==> src/rtl/prog_loader.sv <==
// Serial program loader: parses framed host bytes into 18-bit program-memory writes,
// holds the MCU in reset while loading and answers each frame with ACK or NAK.
module prog_loader #(
  parameter int unsigned TIMEOUT_CYCLES = 1_000_000
) (
  input  logic        clk_i,
  input  logic        rst_i,
  input  logic [7:0]  rx_data_i,
  input  logic        rx_valid_i,
  output logic [7:0]  tx_data_o,
  output logic        tx_valid_o,
  input  logic        tx_ready_i,
  output logic        prog_we_o,
  output logic [9:0]  prog_waddr_o,
  output logic [17:0] prog_wdata_o,
  output logic        cpu_rst_o,
  output logic        load_err_o
);

  // state   | meaning
  // IDLE    | waiting for 0xA5 start byte
  // CNT_HI  | expecting word count high byte
  // CNT_LO  | expecting word count low byte
  // B2      | expecting word byte 2 (bits 17:16 in [1:0])
  // B1      | expecting word byte 1
  // B0      | expecting word byte 0
  // WRITE   | one-cycle program memory write
  // CSUM    | expecting checksum byte
  // RESP    | presenting ACK/NAK until the transmitter takes it
  typedef enum logic [3:0] {
    S_IDLE, S_CNT_HI, S_CNT_LO, S_B2, S_B1, S_B0, S_WRITE, S_CSUM, S_RESP
  } state_t;

  localparam logic [7:0] SYNC = 8'hA5;
  localparam logic [7:0] ACK  = 8'h06;
  localparam logic [7:0] NAK  = 8'h15;
  localparam int         TW   = $clog2(TIMEOUT_CYCLES + 1);
  localparam logic [TW-1:0] T_RELOAD = TW'(TIMEOUT_CYCLES - 1);

  state_t        state_q;
  logic [7:0]    sum_q;
  logic [7:0]    cnt_hi_q;
  logic [10:0]   n_q;
  logic [10:0]   wcnt_q;
  logic [1:0]    b2_q;
  logic [7:0]    b1_q;
  logic [TW-1:0] timer_q;
  logic [9:0]    addr_q;
  logic [17:0]   wdata_q;
  logic          prog_we_q;
  logic [7:0]    tx_data_q;
  logic          tx_valid_q;
  logic          cpu_rst_q;
  logic          load_err_q;

  logic [7:0]  sum_d;
  logic [15:0] count_d;
  logic [10:0] wcnt_d;

  always_comb begin
    sum_d   = sum_q + rx_data_i;
    count_d = {cnt_hi_q, rx_data_i};
    wcnt_d  = wcnt_q + 11'd1;
  end

  always_ff @(posedge clk_i) begin
    if (rst_i) begin
      state_q    <= S_IDLE;
      sum_q      <= '0;
      cnt_hi_q   <= '0;
      n_q        <= '0;
      wcnt_q     <= '0;
      b2_q       <= '0;
      b1_q       <= '0;
      timer_q    <= '0;
      addr_q     <= '0;
      wdata_q    <= '0;
      prog_we_q  <= 1'b0;
      tx_data_q  <= '0;
      tx_valid_q <= 1'b0;
      cpu_rst_q  <= 1'b0;
      load_err_q <= 1'b0;
    end else begin
      prog_we_q <= 1'b0;
      unique case (state_q)
        S_IDLE: begin
          if (rx_valid_i && rx_data_i == SYNC) begin
            state_q    <= S_CNT_HI;
            sum_q      <= '0;
            load_err_q <= 1'b0;
            cpu_rst_q  <= 1'b1;
            timer_q    <= T_RELOAD;
          end
        end
        S_CNT_HI, S_CNT_LO, S_B2, S_B1, S_B0, S_CSUM: begin
          if (rx_valid_i) begin
            timer_q <= T_RELOAD;
            sum_q   <= sum_d;
            unique case (state_q)
              S_CNT_HI: begin
                cnt_hi_q <= rx_data_i;
                state_q  <= S_CNT_LO;
              end
              S_CNT_LO: begin
                if (count_d > 16'd1024) begin
                  state_q    <= S_RESP;
                  tx_data_q  <= NAK;
                  tx_valid_q <= 1'b1;
                  load_err_q <= 1'b1;
                end else if (count_d == 16'd0) begin
                  state_q <= S_CSUM;
                end else begin
                  state_q <= S_B2;
                  n_q     <= count_d[10:0];
                  wcnt_q  <= '0;
                  addr_q  <= '0;
                end
              end
              S_B2: begin
                b2_q    <= rx_data_i[1:0];
                state_q <= S_B1;
              end
              S_B1: begin
                b1_q    <= rx_data_i;
                state_q <= S_B0;
              end
              S_B0: begin
                wdata_q   <= {b2_q, b1_q, rx_data_i};
                prog_we_q <= 1'b1;
                state_q   <= S_WRITE;
              end
              default: begin
                // checksum byte itself is compared against the sum so far
                state_q    <= S_RESP;
                tx_valid_q <= 1'b1;
                if (rx_data_i == sum_q) begin
                  tx_data_q <= ACK;
                end else begin
                  tx_data_q  <= NAK;
                  load_err_q <= 1'b1;
                end
              end
            endcase
          end else if (timer_q == '0) begin
            state_q    <= S_RESP;
            tx_data_q  <= NAK;
            tx_valid_q <= 1'b1;
            load_err_q <= 1'b1;
          end else begin
            timer_q <= timer_q - 1'b1;
          end
        end
        S_WRITE: begin
          addr_q  <= addr_q + 10'd1;
          wcnt_q  <= wcnt_d;
          state_q <= (wcnt_d == n_q) ? S_CSUM : S_B2;
        end
        S_RESP: begin
          if (tx_ready_i) begin
            tx_valid_q <= 1'b0;
            state_q    <= S_IDLE;
            if (tx_data_q == ACK) cpu_rst_q <= 1'b0;
          end
        end
        default: state_q <= S_IDLE;
      endcase
    end
  end

  assign tx_data_o    = tx_data_q;
  assign tx_valid_o   = tx_valid_q;
  assign prog_we_o    = prog_we_q;
  assign prog_waddr_o = addr_q;
  assign prog_wdata_o = wdata_q;
  assign cpu_rst_o    = cpu_rst_q;
  assign load_err_o   = load_err_q;

endmodule
==> config.mk <==
export PLATFORM = asap7
export DESIGN_NAME = prog_loader
export DESIGN_NICKNAME = d
export VERILOG_FILES = /design/src/rtl/prog_loader.sv
export SDC_FILE = /design/constraint.sdc
export NUM_CORES = 1
export LEC_CHECK = 0
export BUFFER_PORTS_ARGS = -buffer_cell BUFx4_ASAP7_75t_R
export CAP_MARGIN = 20
export CELL_PAD_IN_SITES_DETAIL_PLACEMENT = 1
export CELL_PAD_IN_SITES_GLOBAL_PLACEMENT = 2
export CORE_MARGIN = 1
export CORE_UTILIZATION = 43
export CORNER = TC
export CTS_BUF_LIST = BUFx8_ASAP7_75t_R BUFx16f_ASAP7_75t_R
export CTS_CLUSTER_DIAMETER = 8
export DETAILED_ROUTE_END_ITERATION = 7
export GPL_ROUTABILITY_DRIVEN = 0
export GPL_TIMING_DRIVEN = 1
export PLACE_DENSITY = 0.89
export RECOVER_POWER = 25
export SYNTH_ARGS = -nofsm -noshare
export SYNTH_HDL_FRONTEND = slang
export SYNTH_SLANG_ARGS = --single-unit
==> constraint.sdc <==
# times in ps, capacitances in fF
create_clock -name clk_i -period 690 [get_ports clk_i]
set_clock_uncertainty 10 [all_clocks]
set_input_delay 138 -clock clk_i [delete_from_list [all_inputs] [get_ports clk_i]]
set_output_delay 138 -clock clk_i [all_outputs]
set_load 2 [all_outputs]
==> metrics.yaml, run 1 <==
drt:
  viasPerCell: 7.394
  antenna_left: 0
  wl_mm: 1.838
  dr.first_iter.drc_count: 186
  wl_per_cell_um: 2.231
  dr_total_vias: 6093
  dr.pass1.iters: 4
  drc: 0
layout:
  nFillCells: 1265
  layout.nets: 729
  multi_input_area_um2: 48.84
  n_antenna_cell: 0
  flow.area_growth_from_synthesis_pct: 7.855
  drive_gt1_frac: 0.3319
  finalNonFillerCells: 824
  seqCellArea_um2: 31.20
clock_tree:
  cts_tree: "built"
  clock-sinks: 107
  clk_pin_slew_ps: 22
  clkLatencyLatePin_ps: 58
  clockBufferDepth: 2
  cts_hold_buffers: 0
  cts_setup_buffers: 0
  htreeDepth: 3
  cts-resized-gates: 0
  cts_buffers: 9
  cts_root_buffer: "BUFx8"
timing:
  tightestPinTransition_ps: 240.8
  tns_ps: 0
  finalCritPeriodShare: 0.6410
  grt_setup_unrepaired: "false"
  setup_viol: 0
  fmax_mhz: 2261
  timing.final.crit_period_ps: 442.3
  hold_viol: 0
  hold_ws_ps: 48.90
  max-slew-margin-rel: 0.2475
  final-max-slew-violation-count: 0
  layout_setup_ws_ps: 247.7
place:
  hpwl_mm: 1.315
  portBuffers: 47
  dp.cells: 808
  pre_cts_ws_ps: 198.0
power_and_ir_drop:
  ir_worst_vdd_mv: 2.710
  finalPower_mw: 0.7130
  p_per_area_nw_per_um2: 7499
  p_leak_nw: 88.50
worst_hold_path:
  holdPathStages: 1
  hold_end: "tx_data_o[2]"
  hold_path.class: "reg -> reg"
  worstHoldStart: "tx_data_o[2]"
worst_setup_path:
  crit_type: "reg -> reg"
  worstReg2RegStart: "timer_q[0]"
  endpoint_kind: "flip-flop"
  rrSetupSlack_ps: 248
  cp.required_ps: 732
  rr_endpoint: "state_q[0]"
  startpoint_type: "flip-flop"
  arrival_ps: 485
  reg2regPathDepth: 7
  path_max_fanout: 17
synth:
  ys_warn_count: 1
  synth_area_leaders: "DFFHQNx1, OA211x2, AO21x1"
  synthFlopType: "DFFHQNx1"
  avgSynthCellArea_um2: 0.1251
  ys_async_sr_fraction: 0
  yosysMostFrequentCell: "DFFHQNx1"
  yosys.area.top_type: "DFFHQNx1"
  syn_inst: 705
  synthTopCellsByCount: "DFFHQNx1, INVx1, OA211x2"
  postSynthRegisterBits: 107
  synth_area_um2: 88.17
  synth.yosys.seq_area_share: 0.3539
  ys_types: 38
  synth_top_area_share: 0.3539
global_routing:
  grt_max_degree: 72
  grt_pass1_vias: 6042
  grt_pass1_wl_mm: 2.956
  grt_use_total: 0.08496
  grt_overflow: 0
die:
  num_rows: 52
  die_h_um: 16.32
  dieArea_um2: 266.3
  fp.coreArea_um2: 200.2
  die_x_um: 16.32
  pin_count: 52
  initial_core_util: 0.4405
status:
  status: "finished, final reports clean"
flow_run:
  maxCapViolations: 0
-- where the power goes --
part           switching, mW  internal, mW  leakage, nW  total [mW]
Clock                 0.0687        0.0591         3.29       0.128
Sequential            0.0398         0.244         23.7       0.283
Combinational          0.155         0.147         61.6       0.302
Total                  0.263         0.450         88.5       0.713
-- sequential cells by signal, summed over array words and instances (netlist names) --
name	count
timer_q	20
prog_wdata_o	18
n_q	11
wcnt_q	11
prog_waddr_o	10
b1_q	8
cnt_hi_q	8
sum_q	8
state_q	4
tx_data_o	3
b2_q	2
cpu_rst_o	1
load_err_o	1
prog_we_o	1
tx_valid_o	1
-- through the flow --
step	utilization	area (um^2)
after CTS	0.4752	95.12
after floorplan	-	88.30
after detailed placement	0.4610	92.26
after global routing	0.4751	95.09
final	0.4751	95.09
after global placement	0.4610	92.26
-- cell type report --
cell class	instances	share of cell area
well taps	104	0.03189
clock buffers	10	0.01993
flip-flops and latches	107	0.3281
multi-input cells	451	0.5136
clock inverters	6	0.01012
inverters	94	0.04339
repair buffers	48	0.05106
tie cells	4	0.001840
-- cell usage in the layout, fill, tap and decap left out, types with 3 or more instances in the layout --
master      n
AND3x1     32
AOI21x1    22
OAI21x1    10
INVx1      94
OA21x2     25
NOR2x1     26
DFFHQNx1  107
AO21x1     53
OR4x1      10
OA211x2    65
AO31x2      3
OR3x1      18
AOI211x1    6
NAND2x1    53
XNOR2x2    23
TIELOx1     4
AND2x2     22
BUFx8       9
XOR2x2     10
NAND3x1     6
AND4x1     10
AND5x1      7
OR2x2      20
OR5x1       7
BUFx4      46
AO221x1     5
-- metal layers --
layer	part of all wire	global-route usage	wire, um
M3	0.52	0.1827	952
M5	0.018	0.01615	33
M2	0.42	0.1893	763
M4	0.047	0.02119	87
M7	0	0	0
M6	0	0	0
-- cells by family after synthesis --
logic type	share of synthesized area
AOI/OAI and AO/OA	0.2611
xor gates and xnor gates	0.06003
adders and majority gates	0.007607
buffers and inverters	0.09162
DFF	0.3539
other	0.0004961
and+or+nand+nor	0.2252
-- worst max-delay path, stage by stage (launching register included) --
cell and delay (ps):
DFFHQNx1 80, NAND3x1 15, OR5x1 58, OR5x1 73
OA211x2 68, AO221x1 60, OR5x1 51, AND3x2 20
-- worst max path at each step --
stage                       startpoint              end  slack [ps]
final                       timer_q[0]       state_q[0]         248
after global placement    rx_data_i[4]        wcnt_q[8]         204
after global routing        timer_q[0]       state_q[0]         234
after floorplan           rx_data_i[1]       state_q[0]         268
after detailed placement  rx_data_i[4]  prog_waddr_o[9]         198
after CTS                   timer_q[0]       state_q[0]         246
No activity file was read; power rests on OpenSTA's default activity.
==> run 2: changes to the inputs <==
--- a/config.mk
+++ b/config.mk
@@ -10,14 +10,14 @@
 export CELL_PAD_IN_SITES_DETAIL_PLACEMENT = 1
 export CELL_PAD_IN_SITES_GLOBAL_PLACEMENT = 2
 export CORE_MARGIN = 1
-export CORE_UTILIZATION = 43
+export CORE_UTILIZATION = 40
 export CORNER = TC
 export CTS_BUF_LIST = BUFx8_ASAP7_75t_R BUFx16f_ASAP7_75t_R
 export CTS_CLUSTER_DIAMETER = 8
 export DETAILED_ROUTE_END_ITERATION = 7
 export GPL_ROUTABILITY_DRIVEN = 0
 export GPL_TIMING_DRIVEN = 1
-export PLACE_DENSITY = 0.89
+export PLACE_DENSITY = 0.84
 export RECOVER_POWER = 25
 export SYNTH_ARGS = -nofsm -noshare
 export SYNTH_HDL_FRONTEND = slang
==> constraint.sdc (replaced) <==
# times in ps, capacitances in fF
create_clock -name clk_i -period 440 [get_ports clk_i]
set_clock_uncertainty 10 [all_clocks]
set_input_delay 88 -clock clk_i [delete_from_list [all_inputs] [get_ports clk_i]]
set_output_delay 88 -clock clk_i [all_outputs]
set_load 2 [all_outputs]
==> run 2 against run 1 <==
Net effect:
- via count increased by 1.5%
- global-route usage is 0.31 points lower
- sequential cell count did not move
- sequential power increased by 55%
- worst setup slack worse by 210 ps
- sequential share of layout area shrank 0.26 points
- core utilization decreased by 3.1 points
- combinational power increased by 61%
- hold slack gained 0.61 ps
- count of clock-buffer cells in the layout increased by 1
- first-iteration DRC count is 26% lower
- routed wire length is 2.0% higher
- critical endpoint unchanged
- largest power group unchanged
==> metrics.yaml, run 2 (synthesis gave the netlist of run 1 again) <==
drt:
  wl_m4_um: 91
  antenna_left: 0
  m2Wirelength_um: 761
  viasPerCell: 7.378
  wl_per_cell_um: 2.237
  route.m3.wl_um: 984
  wl_mm: 1.875
  dr.first_iter.drc_count: 137
  dr.pass1.iters: 3
  dr_total_vias: 6183
  drc: 0
worst_setup_path:
  max_stage_delay_ps: 76
  crit_type: "reg -> reg"
  cp.required_ps: 485
  rrSetupSlack_ps: 35
  path_max_fanout: 7
  cp_cell_sequence: "NAND3x1 -> OR5x1 -> OR5x1 -> OA211x2 -> AO221x1 -> OR5x1 -> AND3x2"
  startpoint_type: "flip-flop"
  critPathSlowestCell: "DFFHQNx1"
  arrival_ps: 450
  endpoint_kind: "flip-flop"
  cp_common_cell: "OR5x1"
layout:
  stdcell_area_um2: 95.85
  n_antenna_cell: 0
  nFillCells: 1379
  top_register: "timer_q"
  final_common_cell: "DFFHQNx1"
  largest_reg_flops: 20
  final_cell_mix: "DFFHQNx1, INVx1, OA211x2"
  layout.nets: 739
  finalNonFillerCells: 838
  flow.area_growth_from_synthesis_pct: 8.715
  drive_gt1_frac: 0.3425
global_routing:
  grt_pass1_wl_mm: 3.021
  grt_overflow: 0
  grt_max_degree: 53
  grt_use_total: 0.08183
  grt_pass1_vias: 6217
die:
  num_rows: 54
  die_h_um: 16.85
  dieArea_um2: 283.8
  fp.coreArea_um2: 215.7
  initial_core_util: 0.4087
  pin_count: 52
  die_x_um: 16.85
place:
  place_area_um2: 93.31
  dp.cells: 822
  hpwl_mm: 1.349
  portBuffers: 47
timing:
  tns_ps: 0
  fmax_mhz: 2472
  timing.final.crit_period_ps: 404.6
  hold_viol: 0
  grt_setup_unrepaired: "false"
  finalCritPeriodShare: 0.9196
  hold_ws_ps: 49.51
  max-slew-margin-rel: 0.6017
  final-max-slew-violation-count: 0
  tightestPinTransition_ps: 127.5
  setup_viol: 0
clock_tree:
  cts-resized-gates: 0
  clkLatencyLatePin_ps: 59
  clock-sinks: 107
  cts_tree: "built"
  clockBufferDepth: 2
  cts_setup_buffers: 0
  cts_hold_buffers: 0
  cts_buffers: 9
  clk_pin_slew_ps: 22
  cts_root_buffer: "BUFx8"
  htreeDepth: 3
worst_hold_path:
  hold_path.class: "reg -> reg"
power_and_ir_drop:
  p_leak_nw: 90.28
  finalPower_mw: 1.135
  ir_worst_vdd_mv: 3.038
  p_per_area_nw_per_um2: 11840
status:
  status: "finished, final reports clean"
flow_run:
  maxCapViolations: 0
==> run 2: cell types whose count changed in the layout (fill, tap and decap cells not counted), sizes merged <==
| cell | change |
|---|---|
| BUF | +11 |
| INV | +1 |
| CKINVDC | -2 |
==> run 2: worst max-delay path: cells and delay by family (launching register included) <==
kind,cells,cell delay (ps)
AND/OR/NAND/NOR,5,218
AO/OA/AOI/OAI,2,95
flip-flops,1,76
==> run 2: area by class of cell <==
class	instances	area (um^2)	share of cell area
clock buffer	11	2.070	0.02160
timing repair buffer	58	5.788	0.06039
sequential	107	31.20	0.3255
tap	108	3.149	0.03286
inverter	94	4.126	0.04305
clock inverter	5	0.4957	0.005172
tie	4	0.1750	0.001825
multi-input combinational	451	48.84	0.5096
==> run 2: layer usage <==
layer / GRT usage / share of wire / vias to the layer above
M1: - / - / 2446
M2: 0.1791 / 0.41 / 3483
M3: 0.1775 / 0.52 / 215
M4: 0.01898 / 0.049 / 39
M5: 0.01865 / 0.020 / 0
M6: 0 / 0 / 0
M7: 0 / 0 / -
==> run 2: path summary, 6_finish.rpt <==
check	from	endpoint	cells past startpoint
max	timer_q[4]	state_q[0]	7
min	tx_valid_o	tx_valid_o	1
max reg2reg	timer_q[4]	state_q[0]	7
min reg2reg	tx_valid_o	tx_valid_o	1
==> run 2: power breakdown <==
part | switching, mW | total [mW] | leakage, nW | internal, mW
sequential | 0.0583 | 0.440 | 23.7 | 0.382
combinational | 0.249 | 0.487 | 63.1 | 0.238
clock | 0.108 | 0.208 | 3.51 | 0.0995
==> run 2: metrics by stage <==
step	util	setup slack, ps
3_5_place_dp	0.4325	41.01
6_report	0.4443	35.39
5_1_grt	0.4443	24.04
2_1_floorplan	-	43.34
3_3_place_gp	0.4325	46.26
4_1_cts	0.4444	35.66
==> run 3: changes to the inputs <==
==> constraint.sdc (replaced) <==
# times in ps, capacitances in fF
create_clock -name clk_i -period 384 [get_ports clk_i]
set_clock_uncertainty 10 [all_clocks]
set_input_delay 76.8 -clock clk_i [delete_from_list [all_inputs] [get_ports clk_i]]
set_output_delay 76.8 -clock clk_i [all_outputs]
set_load 2 [all_outputs]
==> run 3 against run 2 <==
Net effect:
- routed wire length rose by 2.6%
- total power rose by 17%
- critical path type unchanged
- largest power group unchanged
- register-to-register slack got worse by 22 ps
==> metrics.yaml, run 3 (synthesis gave the netlist of run 1 again) <==
status:
  status: "finished, final reports clean"
layout:
  top_register: "timer_q"
  flow.area_growth_from_synthesis_pct: 12.22
  utilization: 0.4586
  final_common_cell: "DFFHQNx1"
  n_antenna_cell: 0
  layout.nets: 767
  drive_gt1_frac: 0.3668
  stdcell_area_um2: 98.94
  final_cell_mix: "DFFHQNx1, INVx1, OA211x2"
  largest_reg_flops: 20
clock_tree:
  cts_hold_buffers: 0
  cts_setup_buffers: 0
  cts_root_buffer: "BUFx8"
  clockBufferDepth: 2
  htreeDepth: 3
  clock-sinks: 107
  cts-resized-gates: 0
  cts_buffers: 9
  cts_tree: "built"
  clkLatencyLatePin_ps: 59
  clk_pin_slew_ps: 22
worst_setup_path:
  worstReg2RegStart: "state_q[2]"
  startpoint_type: "flip-flop"
  rr_endpoint: "prog_waddr_o[9]"
  cp.required_ps: 429
  cp-startpoint: "state_q[2]"
  rrSetupSlack_ps: 14
  path_max_fanout: 8
  arrival_ps: 415
  reg2regPathDepth: 7
  crit_type: "reg -> reg"
  endpoint_kind: "flip-flop"
drt:
  viasPerCell: 7.293
  wl_mm: 1.924
  wl_per_cell_um: 2.222
  antenna_left: 0
  dr.first_iter.drc_count: 135
  drc: 0
  dr.pass1.iters: 4
  dr_total_vias: 6316
timing:
  timing.final.crit_period_ps: 370.5
  max-slew-margin-rel: 0.5842
  hold_viol: 0
  fmax_mhz: 2699
  tightestPinTransition_ps: 133.1
  finalCritPeriodShare: 0.9648
  tns_ps: 0
  hold_ws_ps: 47.67
  final-max-slew-violation-count: 0
  grt_setup_unrepaired: "false"
  setup_viol: 0
  layout_setup_ws_ps: 13.52
worst_hold_path:
  worstHoldStart: "tx_ready_i"
  hold_path.class: "in -> reg"
  hold_end: "state_q[3]"
  holdPathStages: 3
die:
  die_x_um: 16.85
  initial_core_util: 0.4087
  die_h_um: 16.85
  dieArea_um2: 283.8
  fp.coreArea_um2: 215.7
  pin_count: 52
  num_rows: 54
place:
  portBuffers: 47
  place_area_um2: 95.94
  pre_cts_ws_ps: 11.14
  hpwl_mm: 1.389
flow_run:
  maxCapViolations: 0
global_routing:
  grt_pass1_wl_mm: 3.079
  grt_overflow: 0
  grt_max_degree: 30
  grt_use_total: 0.08400
  grt_pass1_vias: 6268
power_and_ir_drop:
  ir_worst_vdd_mv: 3.637
  p_leak_nw: 94.38
  p_per_area_nw_per_um2: 13470
[run 3: changes by cell type in the layout (fill, tap and decap cells not counted), sizes merged]
cell / before / now
BUF: 69 / 95
CKINVDC: 0 / 3
INV: 99 / 98
[run 3: worst max-delay path by stage]
stage                                  to  cells after the start
after floorplan                state_q[0]                     11
after global placement    prog_waddr_o[9]                      8
after detailed placement         sum_q[5]                      9
after CTS                 prog_waddr_o[9]                      7
after global routing      prog_waddr_o[9]                      7
final                     prog_waddr_o[9]                      7
[run 3: area by class of cell]
class                   count  area, um^2
clock inverters             7       1.443
multi-input cells         451       48.84
flip-flops and latches    107       31.20
well taps                 108       3.149
clock buffers               9       1.575
tie cells                   4      0.1750
fillers                  1371       116.8
repair buffers             86       8.427
inverters                  94       4.126
[run 3: worst max-delay path, stage by stage, from the launching register on]
cell and delay (ps):
DFFHQNx1 81, AND2x2 42, AND5x1 57, NAND2x1 13, AO21x1 46, AO21x1 53
OR4x1 44, AND3x1 18
[run 3: report_power, final]
group | switching [mW] | leakage (nW) | total, mW | internal [mW]
combinational | 0.298 | 67.3 | 0.597 | 0.299
clock | 0.140 | 3.42 | 0.236 | 0.0964
sequential | 0.0615 | 23.7 | 0.499 | 0.438
[run 3: metal layers]
layer / vias up / GRT usage / wire length, um
M7: - / 0 / 0
M2: 3573 / 0.1895 / 791
M6: 0 / 0 / 0
M1: 2502 / - / -
M3: 199 / 0.1779 / 997
M5: 0 / 0.02037 / 42
M4: 42 / 0.01759 / 93
[run 3: per-stage QoR]
step	power [mW]	instances
floorplan	1.012	708
CTS	1.338	866
finish	1.333	866
global placement	1.098	850
global route	1.379	866
detailed placement	1.111	850
